### src/rtl/phase_monitor_pkg.sv
// Shared types and constants for the phase-array status display.
package phase_monitor_pkg;

    typedef enum logic [1:0] {
        MANUAL = 2'b00,
        AUTO   = 2'b01,
        FREEZE = 2'b10,
        ERRCNT = 2'b11
    } mode_e;

    localparam logic [6:0] BLANK_SEG       = 7'h7F;
    localparam int         DIGITS_PER_PAGE = 6;
    localparam int         CH_PER_PAGE     = 3;

    function automatic int num_pages(input int nch);
        return (nch + CH_PER_PAGE - 1) / CH_PER_PAGE;
    endfunction

endpackage

### src/rtl/hex_to_7seg.sv
// Nibble to active-low 7-segment pattern, segment order {g,f,e,d,c,b,a}.
module hex_to_7seg (
    input  logic [3:0] i_hex,
    output logic [6:0] o_seg
);

    always_comb begin
        o_seg = 7'h7F;
        case (i_hex)
            4'h0: o_seg = 7'h40;
            4'h1: o_seg = 7'h79;
            4'h2: o_seg = 7'h24;
            4'h3: o_seg = 7'h30;
            4'h4: o_seg = 7'h19;
            4'h5: o_seg = 7'h12;
            4'h6: o_seg = 7'h02;
            4'h7: o_seg = 7'h78;
            4'h8: o_seg = 7'h00;
            4'h9: o_seg = 7'h10;
            4'hA: o_seg = 7'h08;
            4'hB: o_seg = 7'h03;
            4'hC: o_seg = 7'h46;
            4'hD: o_seg = 7'h21;
            4'hE: o_seg = 7'h06;
            4'hF: o_seg = 7'h0E;
            default: o_seg = 7'h7F;
        endcase
    end

endmodule

### src/rtl/key_debounce.sv
// Raw active-low key: 2-FF sync, stability filter, one-cycle pulse on accepted press.
module key_debounce #(
    parameter int DEBOUNCE_CYCLES = 500_000
) (
    input  logic i_clk,
    input  logic i_rst_n,
    input  logic i_key_n,
    output logic o_press
);

    localparam int CW = $clog2(DEBOUNCE_CYCLES + 1);

    logic          r_s1, r_s2, r_level, r_press;
    logic [CW-1:0] r_cnt;

    always_ff @(posedge i_clk or negedge i_rst_n) begin
        if (!i_rst_n) begin
            r_s1    <= 1'b1;
            r_s2    <= 1'b1;
            r_level <= 1'b1;
            r_cnt   <= '0;
            r_press <= 1'b0;
        end else begin
            r_s1    <= i_key_n;
            r_s2    <= r_s1;
            r_press <= 1'b0;
            if (r_s2 == r_level) begin
                r_cnt <= '0;
            end else if (r_cnt == CW'(DEBOUNCE_CYCLES - 1)) begin
                // old level 1 means this acceptance is the 1->0 press edge
                r_level <= r_s2;
                r_cnt   <= '0;
                r_press <= r_level;
            end else begin
                r_cnt <= r_cnt + 1'b1;
            end
        end
    end

    assign o_press = r_press;

endmodule

### src/rtl/phase_monitor.sv
// Paged 7-segment phase display with manual/auto/freeze/error-count modes,
// read-error tracking and heartbeat LED.
module phase_monitor
    import phase_monitor_pkg::*;
#(
    parameter int NUM_CHANNELS     = 4,
    parameter int PHASE_W          = 8,
    parameter int DEBOUNCE_CYCLES  = 500_000,
    parameter int SCROLL_CYCLES    = 50_000_000,
    parameter int HEARTBEAT_CYCLES = 16_777_216
) (
    input  logic                                 sys_clk,
    input  logic                                 ext_rst_n,
    input  logic [NUM_CHANNELS-1:0][PHASE_W-1:0] phases,
    input  logic                                 read_error,
    input  logic [1:0]                           mode_sw,
    input  logic                                 step_key_n,
    input  logic                                 clear_key_n,
    output logic [9:0]                           ledr,
    output logic [5:0][6:0]                      hex
);

    localparam int NUM_PAGES = num_pages(NUM_CHANNELS);
    localparam int SCW       = $clog2(SCROLL_CYCLES + 1);
    localparam int HBW       = $clog2(HEARTBEAT_CYCLES + 1);

    logic [1:0]                        r_mode_s1, r_mode_s2;
    mode_e                             r_mode_q, w_mode;
    logic                              w_enter, w_step, w_clear, w_adv;
    logic [7:0]                        r_page, w_page_nxt, r_ledr_page;
    logic [SCW-1:0]                    r_scroll, w_scroll_nxt;
    logic [HBW-1:0]                    r_hb_cnt;
    logic                              r_hb;
    logic                              r_re_d, r_rise, r_err_flag, w_flag_nxt;
    logic [15:0]                       r_err_cnt, w_cnt_nxt;
    logic [NUM_CHANNELS-1:0][7:0]      w_ph, r_snap, w_src;
    logic [9:0]                        w_ch;
    logic [DIGITS_PER_PAGE-1:0][3:0]   w_nib;
    logic [DIGITS_PER_PAGE-1:0]        w_blank;
    logic [DIGITS_PER_PAGE-1:0][6:0]   w_seg, r_hex;

    for (genvar c = 0; c < NUM_CHANNELS; c++) begin : g_ext
        assign w_ph[c] = 8'(phases[c]);
    end

    key_debounce #(.DEBOUNCE_CYCLES(DEBOUNCE_CYCLES)) u_step_key (
        .i_clk(sys_clk), .i_rst_n(ext_rst_n), .i_key_n(step_key_n), .o_press(w_step)
    );

    key_debounce #(.DEBOUNCE_CYCLES(DEBOUNCE_CYCLES)) u_clear_key (
        .i_clk(sys_clk), .i_rst_n(ext_rst_n), .i_key_n(clear_key_n), .o_press(w_clear)
    );

    always_comb begin
        w_mode  = mode_e'(r_mode_s2);
        w_enter = (w_mode != r_mode_q);

        // scroll timer idles at zero and restarts on every entry into auto
        w_adv        = 1'b0;
        w_scroll_nxt = '0;
        if (w_mode == AUTO && !w_enter) begin
            if (r_scroll == SCW'(SCROLL_CYCLES - 1)) w_adv = 1'b1;
            else                                     w_scroll_nxt = r_scroll + 1'b1;
        end
        if (w_mode == MANUAL && w_step) w_adv = 1'b1;

        w_page_nxt = r_page;
        if (w_adv) w_page_nxt = (r_page == 8'(NUM_PAGES - 1)) ? 8'd0 : r_page + 8'd1;

        w_flag_nxt = r_err_flag;
        w_cnt_nxt  = r_err_cnt;
        if (w_clear) begin
            w_flag_nxt = 1'b0;
            w_cnt_nxt  = '0;
        end else if (r_rise) begin
            w_flag_nxt = 1'b1;
            if (r_err_cnt != 16'hFFFF) w_cnt_nxt = r_err_cnt + 16'd1;
        end

        // freeze entry cycle shows the live value being captured
        w_src = (w_mode == FREEZE && !w_enter) ? r_snap : w_ph;
    end

    always_comb begin
        w_nib   = '0;
        w_blank = '1;
        w_ch    = '0;
        if (w_mode == ERRCNT) begin
            for (int d = 0; d < 4; d++) begin
                w_nib[d]   = w_cnt_nxt[4*d +: 4];
                w_blank[d] = 1'b0;
            end
        end else begin
            for (int i = 0; i < CH_PER_PAGE; i++) begin
                w_ch = {2'b00, w_page_nxt} * 10'(CH_PER_PAGE) + 10'(i);
                for (int c = 0; c < NUM_CHANNELS; c++) begin
                    if (w_ch == 10'(c)) begin
                        w_nib[5-2*i]   = w_src[c][7:4];
                        w_nib[4-2*i]   = w_src[c][3:0];
                        w_blank[5-2*i] = 1'b0;
                        w_blank[4-2*i] = 1'b0;
                    end
                end
            end
        end
    end

    for (genvar d = 0; d < DIGITS_PER_PAGE; d++) begin : g_seg
        hex_to_7seg u_seg (.i_hex(w_nib[d]), .o_seg(w_seg[d]));
    end

    always_ff @(posedge sys_clk or negedge ext_rst_n) begin
        if (!ext_rst_n) begin
            r_mode_s1   <= 2'b00;
            r_mode_s2   <= 2'b00;
            r_mode_q    <= MANUAL;
            r_page      <= '0;
            r_scroll    <= '0;
            r_hb_cnt    <= '0;
            r_hb        <= 1'b0;
            r_re_d      <= 1'b0;
            r_rise      <= 1'b0;
            r_err_flag  <= 1'b0;
            r_err_cnt   <= '0;
            r_snap      <= '0;
            r_ledr_page <= '0;
            r_hex       <= {DIGITS_PER_PAGE{BLANK_SEG}};
        end else begin
            r_mode_s1  <= mode_sw;
            r_mode_s2  <= r_mode_s1;
            r_mode_q   <= w_mode;
            r_page     <= w_page_nxt;
            r_scroll   <= w_scroll_nxt;
            r_re_d     <= read_error;
            r_rise     <= read_error & ~r_re_d;
            r_err_flag <= w_flag_nxt;
            r_err_cnt  <= w_cnt_nxt;
            if (w_mode == FREEZE && w_enter) r_snap <= w_ph;
            if (r_hb_cnt == HBW'(HEARTBEAT_CYCLES - 1)) begin
                r_hb_cnt <= '0;
                r_hb     <= ~r_hb;
            end else begin
                r_hb_cnt <= r_hb_cnt + 1'b1;
            end
            r_ledr_page <= (w_mode == ERRCNT) ? 8'd0 : w_page_nxt;
            for (int d = 0; d < DIGITS_PER_PAGE; d++)
                r_hex[d] <= w_blank[d] ? BLANK_SEG : w_seg[d];
        end
    end

    assign ledr = {r_hb, r_err_flag, r_ledr_page};
    assign hex  = r_hex;

endmodule

### config.mk
export PLATFORM = asap7
export DESIGN_NAME = phase_monitor
export DESIGN_NICKNAME = d
export VERILOG_FILES = /design/src/rtl/phase_monitor_pkg.sv /design/src/rtl/hex_to_7seg.sv /design/src/rtl/key_debounce.sv /design/src/rtl/phase_monitor.sv
export SDC_FILE = /design/constraint.sdc
export NUM_CORES = 1
export LEC_CHECK = 0
export BUFFER_PORTS_ARGS = -buffer_cell BUFx4_ASAP7_75t_R
export CORE_MARGIN = 1
export CORE_UTILIZATION = 33
export CORNER = BC
export DETAILED_ROUTE_END_ITERATION = 10
export GPL_TIMING_DRIVEN = 1
export PLACE_DENSITY = 0.56
export SETUP_SLACK_MARGIN = 10.0
export SLEW_MARGIN = 5
export SYNTH_ARGS = -nofsm -noshare
export SYNTH_HDL_FRONTEND = slang
export SYNTH_SLANG_ARGS = --single-unit
### constraint.sdc
# times in ps, capacitances in fF
create_clock -name sys_clk -period 520 [get_ports sys_clk]
set_clock_uncertainty 15 [all_clocks]
set_input_delay 52 -clock sys_clk [delete_from_list [all_inputs] [get_ports sys_clk]]
set_output_delay 52 -clock sys_clk [all_outputs]
set_load 0.5 [all_outputs]
==> results.toml <==
[outcome]
status = "complete, no violations"

[synth]
synth_comb_area_leader = "simple AND/OR/NAND/NOR gates"
yosys.area_share.simple_pct = 27.3
ys_top_cells_by_area = "DFFASRHQNx1 (47%), AO21x1 (5.8%), AND3x1 (4.7%)"
synth_ff_type = "DFFASRHQNx1"
synthXorXnorAreaFrac_pct = 4.82
syn_avg_cell_area_um2 = 0.146
synth_seq_cells = 213
syn_area_um2 = 171
yosys.area_share.adder_pct = 0.384
yosys_warnings = 1
yosysTopAreaCell = "DFFASRHQNx1"
synth_commonest_cells = "DFFASRHQNx1 (213), AO21x1 (113), INVx1 (97), AND3x1 (91), AND2x2 (81)"
syn_inst = 1172
synth_compound_area_share_pct = 15.1
ys_seq_area_share_pct = 47.3
ys_types = 46
synth_top_area_share_pct = 47.3
async_flop_share_pct = 100
post-synth-top-count-cell = "DFFASRHQNx1"

[timing]
hold_viol = 0
fin_crit_ps = 498
tns_ps = 0
rsz0062_at_grt = "no"
maxSlewViolCount = 0
tightest_slew_ps = 225
finalCritPeriodShare_pct = 95.7
slew-limit-headroom_pct = 29.7
setup_viol = 0
fmaxAchievable_mhz = 2010

[final_layout]
syn_to_final_growth_pct = 17.1
fin_nets = 1537
n_fill_cell = 2497
drive_gt1_share_pct = 26.8
diodes = 0

[worst_setup_path]
critPathKind = "flip-flop to flip-flop"
worstPathMaxFanout = 16
crit_path_start_kind = "flip-flop"
cp.required_ps = 552
worstPathArrival_ps = 529
endpoint_kind = "flip-flop"

[clocking]
clkTransAtPathRegs_ps = 13
clk_path_buf_depth = 3
clock_latency_ps = 64
tritoncts = "built"
cts_buffers = 14
clock-sinks = 213
root_buffer = "BUFx8"
htree_levels = 1

[grt]
grt_max_degree = 86
grt_use_total_pct = 6.37
grt_pass1_vias = 10600
grt-ovfl-total = 0
grt_pass1_wl_um = 5260

[routing]
dr.pass1.iters = 4
drt_iter0_drc = 286
antenna_left = 0
routed_wl_um = 3270
drc = 0
routedWlPerCell_um = 1.96
vias_per_cell = 6.89
vias = 11500

[pwr]
seq_power_share_pct = 39.0
design_power_total_mw = 1.29
intPower_uw = 898
ir_drop_v = 0.00263
p_sw_share_pct = 30.5
power_density_nw_per_um2 = 6460
clockPowerShare_pct = 38.6
p_leak_nw = 97.6
comb_power_share_pct = 22.4
p_switching_uw = 395

[placement]
portBuffers = 90
place_hpwl_um = 2280
place_congestion = 0.537

[worst_hold_path]
hold_class = "primary input to flip-flop"

[floorplan]
core_area_um2 = 508
die_x_um = 24.8
die_h_um = 24.8
num_rows = 83
die_area_um2 = 613
num_io_pins = 91
start_util_pct = 33.6

[job]
maxCapViolCount = 0
[power groups by stage]
stage,registers [mW],logic [mW],clock network (mW)
2_1_floorplan,0.510,0.207,0
3_3_place_gp,0.514,0.280,0
3_5_place_dp,0.514,0.281,0
4_1_cts,0.505,0.290,0.511
5_1_grt,0.506,0.305,0.528
6_report,0.505,0.289,0.499
[layout by cell type, fill, tap and decap left out, types with 5 or more instances in the layout]
cell / Yosys / final
NAND3x1: 8 / 8
AND3x1: 91 / 91
BUFx4: 0 / 89
AOI22x1: 5 / 5
MAJx2: 5 / 5
AOI21x1: 12 / 12
NOR2x1: 79 / 79
DFFASRHQNx1: 213 / 213
OR5x1: 10 / 10
OR4x1: 20 / 19
AND2x2: 81 / 81
OA21x2: 18 / 18
OAI21x1: 34 / 34
OA211x2: 16 / 16
XOR2x2: 34 / 34
AO32x1: 5 / 5
AO221x1: 17 / 17
INVx1: 97 / 97
AND4x1: 15 / 15
AO22x1: 9 / 9
OR2x2: 40 / 40
NAND2x1: 76 / 76
NOR3x1: 6 / 6
XNOR2x2: 13 / 13
BUFx8: 0 / 5
BUFx16f: 0 / 12
AO21x1: 113 / 111
BUFx3: 4 / 9
TIEHIx1: 1 / 213
OR3x1: 75 / 75
BUFx2: 48 / 52
[through the flow]
step           worst slack, ps  area [um2]  hold WS [ps]  instances  utilization (%)
3_3_place_gp              24.0         191          16.4       1598             37.6
2_1_floorplan             54.4         180          11.2       1384                -
4_1_cts                   16.0         200         0.158       1670             39.3
3_5_place_dp              18.8         191          16.5       1598             37.6
6_report                  22.2         200          2.95       1671             39.4
5_1_grt                   10.0         200         0.231       1671             39.4
[sequential cells by signal (all words and copies together) (netlist names), 2 cells and up]
register,count
r_page,8
r_hb_cnt,25
u_step_key.r_cnt,19
r_ledr_page,8
r_scroll,26
r_mode_s2,2
hex,42
r_err_cnt,16
r_mode_s1,2
r_snap,32
r_mode_q,2
u_clear_key.r_cnt,19
[routing by layer]
| metal | wire, um | part of all wire, % | track usage (%) | vias up |
|---|---|---|---|---|
| M1 | - | - | - | 4416 |
| M2 | 1400 | 43 | 15.7 | 6592 |
| M3 | 1620 | 49 | 13.0 | 439 |
| M4 | 177 | 5.4 | 1.18 | 67 |
| M5 | 80 | 2.4 | 1.16 | 0 |
| M6 | 0 | 0 | 0 | 0 |
| M7 | 0 | 0 | 0 | - |
[cells by family after synthesis]
group | after synthesis
simple gates | 507
compound gates | 239
flops | 213
buf+inv | 156
xor+xnor | 51
fa+ha+maj | 5
other cells | 1
[worst paths after layout]
path | startpoint | endpoint | slack (ps) | cells past startpoint
worst max-delay path | r_scroll[1] | hex[22] | 22 | 14
worst min-delay path | step_key_n | u_step_key.r_s1 | 3 | 3
worst max register to register | r_scroll[1] | hex[22] | 22 | 14
worst min register to register | u_step_key.r_s1 | u_step_key.r_s2 | 16 | 1
max in group asynchronous | ext_rst_n | hex[14] | 349 | 5
min in group asynchronous | ext_rst_n | u_step_key.r_level | 5 | 4
[worst max-delay path, stage by stage (launching register included)]
cell	delay, ps
DFFASRHQNx1	51
OR5x1	47
OR3x2	35
OR4x1	40
OR5x1	43
AO22x1	31
AO211x2	19
AND3x2	15
XNOR2x1	25
AND5x2	41
BUFx4f	26
AO21x1	29
AND3x1	24
AO21x1	12
AO221x1	20
[final cells by class]
cell class | count | area [um2] | share of cell area [%]
flip-flops and latches | 213 | 80.7 | 40.3
repair buffers | 152 | 14.0 | 7.02
clock inverters | 3 | 0.248 | 0.124
clock buffers | 20 | 5.10 | 2.55
multi-input cells | 802 | 81.3 | 40.6
tie cells | 213 | 9.32 | 4.66
inverters | 102 | 4.58 | 2.29
well taps | 166 | 4.84 | 2.42
[what timing repair did]
action / CTS / global route
gates resized for setup: 0 / 3
endpoints found under the hold margin: 65 / 1
hold buffers: 49 / 1
setup buffers: 0 / 0
setup endpoints to repair: 0 / 5
No activity file was read; power rests on OpenSTA's default activity.
